<file path="config.mk">
export PLATFORM = asap7
export DESIGN_NAME = tcp_client_endpoint
export DESIGN_NICKNAME = d
export VERILOG_FILES = /design/src/rtl/tcp_pkg.sv /design/src/rtl/tcp_retry_timer.sv /design/src/rtl/tcp_client_endpoint.sv
export SDC_FILE = /design/constraint.sdc
export NUM_CORES = 1
export LEC_CHECK = 0
export ABC_AREA = 1
export BUFFER_PORTS_ARGS = -buffer_cell BUFx4_ASAP7_75t_R
export CAP_MARGIN = 15
export CORE_UTILIZATION = 56
export CORNER = BC
export CTS_BUF_LIST = BUFx4_ASAP7_75t_R
export CTS_CLUSTER_DIAMETER = 40
export CTS_CLUSTER_SIZE = 25
export DETAILED_ROUTE_END_ITERATION = 10
export PLACE_DENSITY = 0.83
export SLEW_MARGIN = 40
export SYNTH_ARGS = -nofsm -noshare
export SYNTH_HDL_FRONTEND = slang
export SYNTH_SLANG_ARGS = --single-unit
</file>
<file path="constraint.sdc">
# times in ps, capacitances in fF
create_clock -name clock -period 243 [get_ports clock]
set_clock_uncertainty 10 [all_clocks]
set_input_delay 0 -clock clock [delete_from_list [all_inputs] [get_ports clock]]
set_output_delay 0 -clock clock [all_outputs]
set_load 3 [all_outputs]
</file>
<file path="src/rtl/tcp_pkg.sv">
// Shared types for the TCP handshake endpoints: FSM states,
// flag bit positions and the segment bundle.
package tcp_pkg;

   typedef enum logic [2:0] {
      CLOSED      = 3'd0,
      SYN_SENT    = 3'd1,
      ESTABLISHED = 3'd2,
      FIN_WAIT    = 3'd3,
      FAILED      = 3'd4
   } tcp_state_t;

   localparam int FLAG_SYN = 0;
   localparam int FLAG_ACK = 1;
   localparam int FLAG_FIN = 2;

   localparam logic [2:0] SEG_SYN = 3'b001;
   localparam logic [2:0] SEG_ACK = 3'b010;
   localparam logic [2:0] SEG_FIN = 3'b100;

   localparam int SEQ_W_MAX = 32;

   typedef struct packed {
      logic [2:0]           flags;
      logic [SEQ_W_MAX-1:0] seq;
      logic [SEQ_W_MAX-1:0] ack;
   } tcp_seg_t;

endpackage

</file>
<file path="src/rtl/tcp_retry_timer.sv">
// Response timer plus bounded retry counter, shared by the
// client and server handshake endpoints.
module tcp_retry_timer #(
   parameter int TIMEOUT   = 16,
   parameter int MAX_RETRY = 3
) (
   input  logic clock,
   input  logic rst,
   input  logic clear,
   input  logic run,
   output logic expire,
   output logic exhausted
);

   localparam int TW = $clog2(TIMEOUT);
   localparam int RW = $clog2(MAX_RETRY + 2);
   localparam logic [TW-1:0] T_LAST = TW'(TIMEOUT - 1);
   localparam logic [RW-1:0] R_MAX  = RW'(MAX_RETRY);

   logic [TW-1:0] timer;
   logic [RW-1:0] retry;

   assign expire    = run && (timer == T_LAST);
   assign exhausted = (retry == R_MAX);

   always_ff @(posedge clock) begin
      if (rst || clear) begin
         timer <= '0;
         retry <= '0;
      end else if (run) begin
         if (expire) begin
            timer <= '0;
            if (!exhausted) retry <= retry + 1'b1;
         end else begin
            timer <= timer + 1'b1;
         end
      end
   end

endmodule

</file>
<file path="src/rtl/tcp_client_endpoint.sv">
// Client-side SYN/SYN_ACK/ACK handshake with FIN teardown.
// Define TCP_CLIENT_RETRY_EN for timeout retransmission and FAILED.
module tcp_client_endpoint #(
   parameter int               SEQ_W     = 8,
   parameter logic [SEQ_W-1:0] ISN       = 8'h10,
   parameter int               TIMEOUT   = 16,
   parameter int               MAX_RETRY = 3
) (
   input  logic             clock,
   input  logic             rst,
   input  logic             Control,
   input  logic             Close,
   input  logic             rx_valid,
   input  logic [2:0]       rx_flags,
   input  logic [SEQ_W-1:0] rx_seq,
   input  logic [SEQ_W-1:0] rx_ack,
   output logic             tx_valid,
   output logic [2:0]       tx_flags,
   output logic [SEQ_W-1:0] tx_seq,
   output logic [SEQ_W-1:0] tx_ack,
   output logic [2:0]       state,
   output logic             established,
   output logic             error
);
   import tcp_pkg::*;

   localparam logic [SEQ_W-1:0] ONE    = SEQ_W'(1);
   localparam logic [SEQ_W-1:0] ISN_P1 = ISN + ONE;
   localparam logic [SEQ_W-1:0] ISN_P2 = ISN_P1 + ONE;

   tcp_state_t       state_q, state_n;
   logic [SEQ_W-1:0] peer_q, peer_n;
   logic             txv_n;
   logic [2:0]       flags_n;
   logic [SEQ_W-1:0] seq_n, ack_n;
   logic             est_q;
   logic             expire, exhausted, tmr_clear, tmr_run;
   logic             syn_ack_ok, fin_in, fin_ack_ok;

   assign syn_ack_ok = rx_valid && rx_flags[FLAG_SYN] && rx_flags[FLAG_ACK]
                       && (rx_ack == ISN_P1);
   assign fin_in     = rx_valid && rx_flags[FLAG_FIN];
   assign fin_ack_ok = rx_valid && rx_flags[FLAG_ACK] && (rx_ack == ISN_P2);
   assign tmr_run    = (state_q == SYN_SENT) || (state_q == FIN_WAIT);

   always_comb begin
      state_n   = state_q;
      peer_n    = peer_q;
      txv_n     = 1'b0;
      flags_n   = tx_flags;
      seq_n     = tx_seq;
      ack_n     = tx_ack;
      tmr_clear = 1'b0;
      unique case (state_q)
         CLOSED: begin
            if (Control) begin
               txv_n     = 1'b1;
               flags_n   = SEG_SYN;
               seq_n     = ISN;
               ack_n     = '0;
               tmr_clear = 1'b1;
               state_n   = SYN_SENT;
            end
         end
         SYN_SENT: begin
            if (syn_ack_ok) begin
               peer_n  = rx_seq;
               txv_n   = 1'b1;
               flags_n = SEG_ACK;
               seq_n   = ISN_P1;
               ack_n   = rx_seq + ONE;
               state_n = ESTABLISHED;
            end else if (expire) begin
               if (exhausted) state_n = FAILED;
               else           txv_n   = 1'b1;
            end
         end
         ESTABLISHED: begin
            if (fin_in) begin
               txv_n   = 1'b1;
               flags_n = SEG_ACK;
               seq_n   = ISN_P1;
               ack_n   = rx_seq + ONE;
               state_n = CLOSED;
            end else if (Close) begin
               txv_n     = 1'b1;
               flags_n   = SEG_FIN;
               seq_n     = ISN_P1;
               ack_n     = peer_q + ONE;
               tmr_clear = 1'b1;
               state_n   = FIN_WAIT;
            end
         end
         FIN_WAIT: begin
            if (fin_ack_ok) begin
               state_n = CLOSED;
            end else if (expire) begin
               if (exhausted) state_n = FAILED;
               else           txv_n   = 1'b1;
            end
         end
         FAILED: begin
            if (!Control) state_n = CLOSED;
         end
         default: state_n = CLOSED;
      endcase
   end

   always_ff @(posedge clock) begin
      if (rst) begin
         state_q  <= CLOSED;
         peer_q   <= '0;
         tx_valid <= 1'b0;
         tx_flags <= '0;
         tx_seq   <= '0;
         tx_ack   <= '0;
         est_q    <= 1'b0;
      end else begin
         state_q  <= state_n;
         peer_q   <= peer_n;
         tx_valid <= txv_n;
         tx_flags <= flags_n;
         tx_seq   <= seq_n;
         tx_ack   <= ack_n;
         est_q    <= (state_n == ESTABLISHED);
      end
   end

   assign state       = state_q;
   assign established = est_q;

`ifdef TCP_CLIENT_RETRY_EN
   logic err_q;

   tcp_retry_timer #(
      .TIMEOUT   (TIMEOUT),
      .MAX_RETRY (MAX_RETRY)
   ) u_timer (
      .clock     (clock),
      .rst       (rst),
      .clear     (tmr_clear),
      .run       (tmr_run),
      .expire    (expire),
      .exhausted (exhausted)
   );

   always_ff @(posedge clock) begin
      if (rst) err_q <= 1'b0;
      else     err_q <= (state_n == FAILED);
   end

   assign error = err_q;
`else
   logic unused_tmr;

   assign expire     = 1'b0;
   assign exhausted  = 1'b0;
   assign unused_tmr = tmr_clear ^ tmr_run;
   assign error      = 1'b0;
`endif

endmodule
</file>
==> results.py, run 1 <==
metrics = {
    "run_status": {
        "status": "finished, final reports clean",
    },
    "critical_path": {
        "cp.required_ps": 267,
        "path_max_fanout": 9,
        "crit_type": "register to register",
        "crit_arrival_ps": 228,
        "worstReg2RegEnd": "peer_q[5]",
        "crit_path_start": "state[2]",
        "reg2reg_depth": 7,
        "reg2reg_from": "state[2]",
        "cp-start-kind": "register",
        "cp-end-kind": "register",
        "reg2reg_slack_ps": 39,
    },
    "sta": {
        "drv_slew": 0,
        "final_hold_viol_count": 0,
        "tightest_slew_ps": 94.93,
        "rsz0062_at_grt": "false",
        "slew_headroom_pct": 70.34,
        "setup_tns_ps": 0,
        "fmax_mhz": 4900,
        "fin_crit_sh_pct": 83.99,
        "period_minus_slack_ps": 204.1,
        "setup_viol_count_final": 0,
    },
    "final_layout": {
        "final_area_um2": 33.15,
        "drive_gt1_share_pct": 38.91,
        "final_cell_mix": "BUFx4, INVx1, NOR2x1, BUFx2, DFFHQNx1",
        "area_growth_syn_to_layout_pct": 29.80,
        "diodes": 0,
        "num-nets-final": 318,
        "final_common_cell": "BUFx4",
    },
    "clock_tree": {
        "cts_tree": "built",
        "cts-resized-gates": 0,
        "clockBufferDepth": 2,
        "cts.sinks": 26,
        "cts_setup_buffers": 0,
        "insertion_delay_ps": 41,
        "hold_buffers": 29,
        "cts_buffers": 3,
        "htree_num_levels": 1,
        "cts-root-buf": "BUFx4",
        "clkTransAtPathRegs_ps": 21,
    },
    "routing": {
        "drt_first_pass_iters": 2,
        "ant_nets": 0,
        "remaining_drc_errors": 0,
        "wl_per_cell_um": 1.311,
        "wirelength_um": 447,
        "num_vias": 1893,
        "drtIter0Drc": 17,
        "via_per_inst": 5.551,
    },
    "power_and_ir_drop": {
        "powerDensity_mw_per_mm2": 10850,
        "combPwrFrac_pct": 29.1,
        "p_int_w": 0.0002509,
        "power.ir.vdd_worst_uv": 2925,
        "seq_power_share_pct": 48.1,
        "switching_share_pct": 30.27,
        "p_switching_w": 0.0001089,
        "power_leakage_nw": 20.30,
        "clkPwrFrac_pct": 22.8,
    },
    "floorplan": {
        "die_h_um": 8.753,
        "core_um2": 43.39,
        "initial_utilization_pct": 58.87,
        "die-area_um2": 76.62,
        "rows": 24,
        "die_w_um": 8.753,
        "ios": 49,
    },
    "logic_synthesis": {
        "ys_seq_elements": 26,
        "syn_area_um2": 25.54,
        "synth_cell_types": 25,
        "postSynthCellCount": 222,
        "synth.avg_cell_area_um2": 0.1151,
        "ys_seq_area_share_pct": 29.68,
        "yosys_warnings": 1,
    },
    "global_route": {
        "overflow": 0,
        "grt_pass1_vias": 1823,
        "grt_start_max_net_pins": 19,
        "grt_pass1_wl_um": 769,
        "grtUsageTotal_pct": 7.684,
    },
    "place": {
        "gp_congestion": 0.4961,
        "hpwlAfterDp_um": 351.7,
        "place_area_um2": 30.68,
        "io_buffers": 41,
    },
    "min_path": {
        "hold_class": "input pin to register",
        "hold_depth": 5,
        "whs_endpoint": "peer_q[2]",
        "hp-start": "rx_seq[2]",
    },
    "flow_run": {
        "cap_violations": 0,
    },
}
[layout make-up]
class                   count  area, um2
clock buffers               3     0.3062
clock inverters             1    0.05832
fillers                   239      10.24
inverters                  39      1.764
multi-input cells         146      15.35
flip-flops and latches     26      7.582
well taps                  48      1.400
tie cells                   7     0.3062
repair buffers             71      6.386
[critical path: stages, from the launching register on]
cell	delay (ps)
DFFHQNx1	53
AND2x4	25
NAND2x2	13
INVx2	15
NAND2x1	34
INVx2	18
NOR2x1	10
OA21x2	17
[kinds of logic after synthesis]
group	Yosys count	synth area share (%)
buffers and inverters	49	10.05
other	1	0.1712
AOI/OAI and AO/OA	45	19.24
and+or+nand+nor	95	37.10
xor gates and xnor gates	6	3.767
DFF	26	29.68
[power groups by stage]
stage | clock (W) | combinational [W] | sequential, W
after floorplan | 0 | 0.0000661 | 0.000179
after global placement | 0 | 0.0000950 | 0.000179
after detailed placement | 0 | 0.0000954 | 0.000179
after CTS | 0.0000832 | 0.000105 | 0.000173
after global routing | 0.0000870 | 0.000109 | 0.000173
final | 0.0000821 | 0.000105 | 0.000173
[synthesized netlist by cell type, drive strengths merged]
| cell type | n | area, um2 |
|---|---|---|
| AND3 | 11 | 0.9623 |
| OA21 | 11 | 1.123 |
| OAI22 | 1 | 0.1458 |
| AND2 | 12 | 1.108 |
| DFFHQN | 26 | 7.582 |
| XNOR2 | 1 | 0.1604 |
| AO21 | 8 | 0.6998 |
| NOR2 | 36 | 3.208 |
| AND5 | 1 | 0.1166 |
| AO22 | 2 | 0.2624 |
| NAND2 | 26 | 2.508 |
| AOI21 | 10 | 1.166 |
| TIELO | 1 | 0.04374 |
| NOR3 | 4 | 0.7727 |
| BUF | 10 | 0.8019 |
| XOR2 | 5 | 0.8019 |
| INV | 39 | 1.764 |
| OAI21 | 13 | 1.516 |
| NAND3 | 5 | 0.8019 |
[worst max path at each step]
stage	cells after the start	end	slack, ps
floorplan	7	tx_ack[0]	45
global placement	7	peer_q[0]	42
detailed placement	7	peer_q[5]	38
CTS	7	peer_q[5]	41
global route	8	tx_ack[3]	31
finish	7	peer_q[5]	39
[per-layer routing]
metal,GRT usage [%],wire (um)
M4,1.555,28
M6,0,0
M5,3.311,25
M3,14.97,209
M2,17.54,184
M7,0,0
[stage by stage]
stage / setup WS (ps) / util [%] / std cells / hold WS (ps) / total power, W
6_report: 38.91 / 76.41 / 341 / 1.750 / 0.0003598
5_1_grt: 31.01 / 76.41 / 341 / 2.584 / 0.0003698
4_1_cts: 41.08 / 76.41 / 341 / 1.652 / 0.0003614
3_5_place_dp: 37.84 / 70.70 / 308 / 9.515 / 0.0002748
3_3_place_gp: 42.48 / 70.70 / 308 / 9.416 / 0.0002742
2_1_floorplan: 45.03 / - / 228 / -3.608 / 0.0002451
[flip-flops by register name, indices dropped and copies added, names as in the netlist]
signal	flops
peer_q	8
tx_ack	8
state	3
tx_flags	3
tx_seq	2
established	1
tx_valid	1
No activity file was read; power rests on OpenSTA's default activity.
==> inputs of run 2 (changes only) <==
--- a/config.mk
+++ b/config.mk
@@ -8,13 +8,13 @@
 export ABC_AREA = 1
 export BUFFER_PORTS_ARGS = -buffer_cell BUFx4_ASAP7_75t_R
 export CAP_MARGIN = 15
-export CORE_UTILIZATION = 56
+export CORE_UTILIZATION = 50
 export CORNER = BC
 export CTS_BUF_LIST = BUFx4_ASAP7_75t_R
 export CTS_CLUSTER_DIAMETER = 40
 export CTS_CLUSTER_SIZE = 25
 export DETAILED_ROUTE_END_ITERATION = 10
-export PLACE_DENSITY = 0.83
+export PLACE_DENSITY = 0.78
 export SLEW_MARGIN = 40
 export SYNTH_ARGS = -nofsm -noshare
 export SYNTH_HDL_FRONTEND = slang
==> constraint.sdc (replaced) <==
# times in ps, capacitances in fF
create_clock -name clock -period 180 [get_ports clock]
set_clock_uncertainty 10 [all_clocks]
set_input_delay 0 -clock clock [delete_from_list [all_inputs] [get_ports clock]]
set_output_delay 0 -clock clock [all_outputs]
set_load 3 [all_outputs]
==> run 2 against run 1 <==
Compared with the run above: combinational power rose by 40%; via count rose by 1.2%; register-to-register slack got worse by 31 ps; sequential share of layout area fell by 0.71 points; sequential power rose by 35%; final area rose by 3.8%; global-route usage fell by 0.72 points; setup slack got worse by 31 ps; total power rose by 39%.
==> results.py, run 2 (same netlist as run 1, synthesis figures left out) <==
metrics = {
    "power_and_ir_drop": {
        "power.ir.vdd_worst_uv": 3678,
        "p_int_w": 0.0003540,
        "clkPwrFrac_pct": 23.8,
        "combPwrFrac_pct": 29.3,
        "switching_share_pct": 29.13,
        "seq_power_share_pct": 46.8,
        "power_leakage_nw": 22.09,
        "powerDensity_mw_per_mm2": 14520,
        "p_switching_w": 0.0001455,
    },
    "routing": {
        "route.m3.wl_um": 207,
        "wl_m4_um": 40,
        "via_per_inst": 5.412,
        "ant_nets": 0,
        "wl_per_cell_um": 1.260,
        "wl_m2_um": 175,
        "drtIter0Drc": 20,
        "drt_first_pass_iters": 4,
        "num_vias": 1916,
        "remaining_drc_errors": 0,
        "wirelength_um": 446,
    },
    "clock_tree": {
        "htree_num_levels": 1,
        "cts.sinks": 26,
        "clkTransAtPathRegs_ps": 20,
        "cts-root-buf": "BUFx4",
        "clockBufferDepth": 2,
        "cts_buffers": 3,
        "insertion_delay_ps": 40,
        "cts_tree": "built",
    },
    "critical_path": {
        "reg2reg_from": "state[0]",
        "crit_path_start": "state[0]",
        "reg2reg_depth": 7,
        "path_max_fanout": 12,
        "cp.required_ps": 204,
        "crit_type": "register to register",
        "worstReg2RegEnd": "tx_ack[6]",
        "cp-start-kind": "register",
        "reg2reg_slack_ps": 7,
        "cp-end-kind": "register",
        "crit_path_cell_trace": "AND2x4 > NAND2x2 > OAI21x1 > AOI21x1 > BUFx6f > NOR3x1 > NOR2x1",
        "crit_end": "tx_ack[6]",
        "crit_arrival_ps": 196,
        "slowest_stage": "DFFHQNx2",
        "critPathMaxStageDelay_ps": 55,
    },
    "final_layout": {
        "final_cell_mix": "BUFx4, NOR2x1, INVx1, BUFx2, DFFHQNx1",
        "diodes": 0,
        "reg_top3": "peer_q (8), tx_ack (8)",
        "drive_gt1_share_pct": 42.38,
        "area_growth_syn_to_layout_pct": 34.70,
        "num-nets-final": 327,
        "final_common_cell": "BUFx4",
        "final_area_um2": 34.41,
    },
    "floorplan": {
        "die-area_um2": 83.67,
        "core_um2": 49.66,
        "die_w_um": 9.147,
        "ios": 49,
        "initial_utilization_pct": 51.44,
        "die_h_um": 9.147,
        "rows": 26,
    },
    "sta": {
        "drv_slew": 0,
        "period_minus_slack_ps": 172.5,
        "slew_headroom_pct": 86.13,
        "fin_crit_sh_pct": 95.86,
        "tightest_slew_ps": 44.38,
        "timing.final.ws_setup_ps": 7.457,
        "final_hold_viol_count": 0,
        "setup_viol_count_final": 0,
        "fmax_mhz": 5796,
        "rsz0062_at_grt": "false",
    },
    "global_route": {
        "grtUsagem3_pct": 13.54,
        "grt_start_max_net_pins": 15,
        "overflow": 0,
        "gr-usage-m4_pct": 1.437,
        "top_usage_layer": "M2",
        "grt_pass1_wl_um": 786,
        "grt_pass1_vias": 1895,
        "grt.m2_usage_pct": 15.64,
        "grtUsageTotal_pct": 6.967,
    },
    "min_path": {
        "hp-start": "rx_seq[0]",
        "hold_class": "input pin to register",
        "hold_depth": 6,
    },
    "run_status": {
        "status": "finished, final reports clean",
    },
    "flow_run": {
        "cap_violations": 0,
    },
    "place": {
        "place_area_um2": 32.06,
        "dp_slack_ps": 1.102,
        "io_buffers": 41,
        "gp_congestion": 0.5159,
        "hpwlAfterDp_um": 377.5,
    },
}
run 2: changes by cell type in the layout (fill, tap and decap cells not counted), sizes merged:
cell	change
BUF	+10
INV	-1
run 2: power by group through the flow:
stage | Combinational [W] | Clock [W] | Sequential, W
2_1_floorplan | 0.0000905 | 0 | 0.000242
3_3_place_gp | 0.000135 | 0 | 0.000243
3_5_place_dp | 0.000136 | 0 | 0.000243
4_1_cts | 0.000147 | 0.000120 | 0.000234
5_1_grt | 0.000153 | 0.000125 | 0.000234
6_report | 0.000147 | 0.000119 | 0.000234
run 2: critical path: cells and delay by family (launching register included):
kind	cells	cell delay (ps)
compound gates	2	26
buf+inv	1	20
flops	1	55
simple gates	4	52
run 2: layer usage:
metal,vias to the layer above,share of wire [%]
M2,954,39
M5,0,5.2
M7,-,0
M4,27,9.0
M6,0,0
M3,97,46
M1,838,-
run 2: cell type report:
class	count	area, um2
Multi-Input combinational cell	146	15.47
Tap cell	52	1.516
Sequential cell	26	7.625
Fill cell	282	15.25
Clock buffer	4	0.4082
Inverter	39	1.793
Tie cell	7	0.3062
Timing Repair Buffer	80	7.290
run 2: repair_timing:
item                                    CTS  global route
hold endpoints to repair                 25             0
setup buffers                             0             1
hold buffers                             25             0
endpoints found under the setup margin    0             7
gates resized for setup                   0             2
run 2: per-stage QoR:
| stage | cells | setup TNS [ps] | util, % | hold slack, ps | total power (W) |
|---|---|---|---|---|---|
| 2_1_floorplan | 228 | -136.8 | - | -2.194 | 0.0003325 |
| 3_3_place_gp | 324 | 0 | 64.56 | 9.581 | 0.0003779 |
| 3_5_place_dp | 324 | 0 | 64.56 | 9.711 | 0.0003788 |
| 4_1_cts | 353 | 0 | 69.05 | 0.05576 | 0.0005017 |
| 5_1_grt | 354 | 0 | 69.29 | 1.614 | 0.0005123 |
| 6_report | 354 | 0 | 69.29 | 0.006155 | 0.0004996 |
run 2: worst min-delay path by stage:
stage / to / slack (ps)
after detailed placement: tx_flags[2] / 10
after floorplan: state[2] / -2
after global routing: peer_q[2] / 2
after CTS: tx_ack[0] / 0.06
after global placement: tx_flags[0] / 10
final: tx_ack[0] / 0.006
==> inputs of run 3 (changes only) <==
--- a/config.mk
+++ b/config.mk
@@ -8,13 +8,13 @@
 export ABC_AREA = 1
 export BUFFER_PORTS_ARGS = -buffer_cell BUFx4_ASAP7_75t_R
 export CAP_MARGIN = 15
-export CORE_UTILIZATION = 50
+export CORE_UTILIZATION = 25
 export CORNER = BC
 export CTS_BUF_LIST = BUFx4_ASAP7_75t_R
 export CTS_CLUSTER_DIAMETER = 40
 export CTS_CLUSTER_SIZE = 25
 export DETAILED_ROUTE_END_ITERATION = 10
-export PLACE_DENSITY = 0.78
+export PLACE_DENSITY = 0.46
 export SLEW_MARGIN = 40
 export SYNTH_ARGS = -nofsm -noshare
 export SYNTH_HDL_FRONTEND = slang
==> run 3 against run 2 <==
Compared with the run above: the flow now finishes with violations (negative hold slack); clock power barely moved; combinational power about the same; sequential share of layout area fell by 0.79 points; fmax rose by 0.66%; first-iteration DRC count decreased by 80%; largest power group unchanged; utilization is 34 points lower; highest routed layer unchanged; die area increased by 75%; total power barely moved; count of clock-buffer cells in the layout decreased by 1.
==> results.py, run 3 (same netlist as run 1, synthesis figures left out) <==
metrics = {
    "clock_tree": {
        "insertion_delay_ps": 42,
        "clkTransAtPathRegs_ps": 23,
        "cts_tree": "built",
        "cts_buffers": 3,
        "clockBufferDepth": 2,
        "htree_num_levels": 1,
        "cts-root-buf": "BUFx4",
        "cts.sinks": 26,
    },
    "routing": {
        "num_vias": 1895,
        "wl_per_cell_um": 1.374,
        "wl_m2_um": 232,
        "ant_nets": 0,
        "via_per_inst": 4.961,
        "remaining_drc_errors": 0,
        "route.m3.wl_um": 236,
        "drtIter0Drc": 4,
        "drt_first_pass_iters": 3,
        "wl_m4_um": 34,
        "wirelength_um": 525,
    },
    "floorplan": {
        "rows": 37,
        "die_h_um": 12.11,
        "ios": 49,
        "core_um2": 100.3,
        "die-area_um2": 146.6,
        "die_w_um": 12.11,
        "initial_utilization_pct": 25.46,
    },
    "final_layout": {
        "drive_gt1_share_pct": 42.86,
        "final_common_cell": "BUFx4",
        "num-nets-final": 333,
        "post-route-util_pct": 35.48,
        "diodes": 0,
        "final_cell_mix": "BUFx4, INVx1, NOR2x1, BUFx2, DFFHQNx1",
        "reg_top3": "peer_q (8), tx_ack (8)",
        "area_growth_syn_to_layout_pct": 39.38,
    },
    "global_route": {
        "grt_pass1_vias": 1991,
        "overflow": 0,
        "grt_start_max_net_pins": 15,
        "grtUsageTotal_pct": 4.686,
        "grt_pass1_wl_um": 900,
    },
    "critical_path": {
        "cp-end-kind": "register",
        "cp-start-kind": "register",
        "cp.required_ps": 207,
        "crit_arrival_ps": 198,
        "path_max_fanout": 8,
        "crit_type": "register to register",
    },
    "sta": {
        "tightest_slew_ps": 50.16,
        "fmax_mhz": 5834,
        "final_hold_viol_count": 1,
        "holdWs_ps": -0.1167,
        "setup_viol_count_final": 0,
        "drv_slew": 0,
        "rsz0062_at_grt": "false",
        "slew_headroom_pct": 84.32,
        "fin_crit_sh_pct": 95.23,
        "period_minus_slack_ps": 171.4,
    },
    "power_and_ir_drop": {
        "powerDensity_mw_per_mm2": 14030,
        "power.ir.vdd_worst_uv": 3055,
        "power_leakage_nw": 22.73,
    },
    "flow_run": {
        "cap_violations": 0,
    },
    "place": {
        "gp_congestion": 0.5292,
        "hpwlAfterDp_um": 433.7,
        "io_buffers": 41,
    },
    "min_path": {
        "hold_class": "input pin to register",
    },
    "run_status": {
        "violations": "negative hold slack",
        "status": "complete, but fails checks",
    },
}
## run 3: cell types whose count changed in the layout (fill, tap and decap cells not counted), sizes merged
cell	previous run	this run
INV	39	40
BUF	84	89
## run 3: path summary, 6_finish.rpt
path                                start   endpoint  slack, ps  depth (start not counted)
worst max-delay path             state[1]  peer_q[1]          9                          7
worst min-delay path            rx_seq[4]  peer_q[4]       -0.1                          5
worst max register to register   state[1]  peer_q[1]          9                          7
worst min register to register  tx_ack[0]  tx_ack[0]         27                          1
## run 3: area by class of cell
type / count / area [um2]
Clock buffer: 3 / 0.3062
Clock inverter: 1 / 0.05832
Fill cell: 527 / 64.74
Inverter: 39 / 1.779
Multi-Input combinational cell: 146 / 15.47
Sequential cell: 26 / 7.611
Tap cell: 74 / 2.158
Tie cell: 7 / 0.3062
Timing Repair Buffer: 86 / 7.917
## run 3: worst max-delay path, cell delays in order (launching register included)
cell and delay [ps]:
DFFHQNx1 49, AND2x4 23, NAND2x2 14, INVx3 10
NAND2x2 18, INVx2 15, NOR2x1 10, OA21x2 17
## run 3: report_power, final
part           switching [W]  internal [W]
logic              0.0000754     0.0000744
registers         0.00000543      0.000228
clock network      0.0000734     0.0000424
## run 3: repair_timing
| item | in CTS | in global routing |
|---|---|---|
| endpoints found under the hold margin | 25 | 0 |
| gates resized for setup | 0 | 0 |
| setup buffers | 0 | 0 |
| hold buffers | 26 | 0 |
## run 3: through the flow
step / power (W) / instance area [um2] / std cells / setup TNS [ps] / setup slack, ps
global placement: 0.0003822 / 33.34 / 352 / 0 / 4.799
detailed placement: 0.0003822 / 33.34 / 352 / 0 / 4.147
CTS: 0.0005027 / 35.60 / 382 / 0 / 8.294
finish: 0.0004994 / 35.60 / 382 / 0 / 8.594
global route: 0.0005159 / 35.60 / 382 / 0 / 1.410
floorplan: 0.0003325 / 25.97 / 228 / -136.8 / -14.26
## run 3: layer usage
layer / track usage [%] / up-vias / share of wire [%]
M5: 1.761 / 0 / 4.2
M1: - / 850 / -
M3: 8.619 / 72 / 45
M2: 11.29 / 949 / 44
M6: 0 / 0 / 0
M7: 0 / - / 0
M4: 1.297 / 24 / 6.5
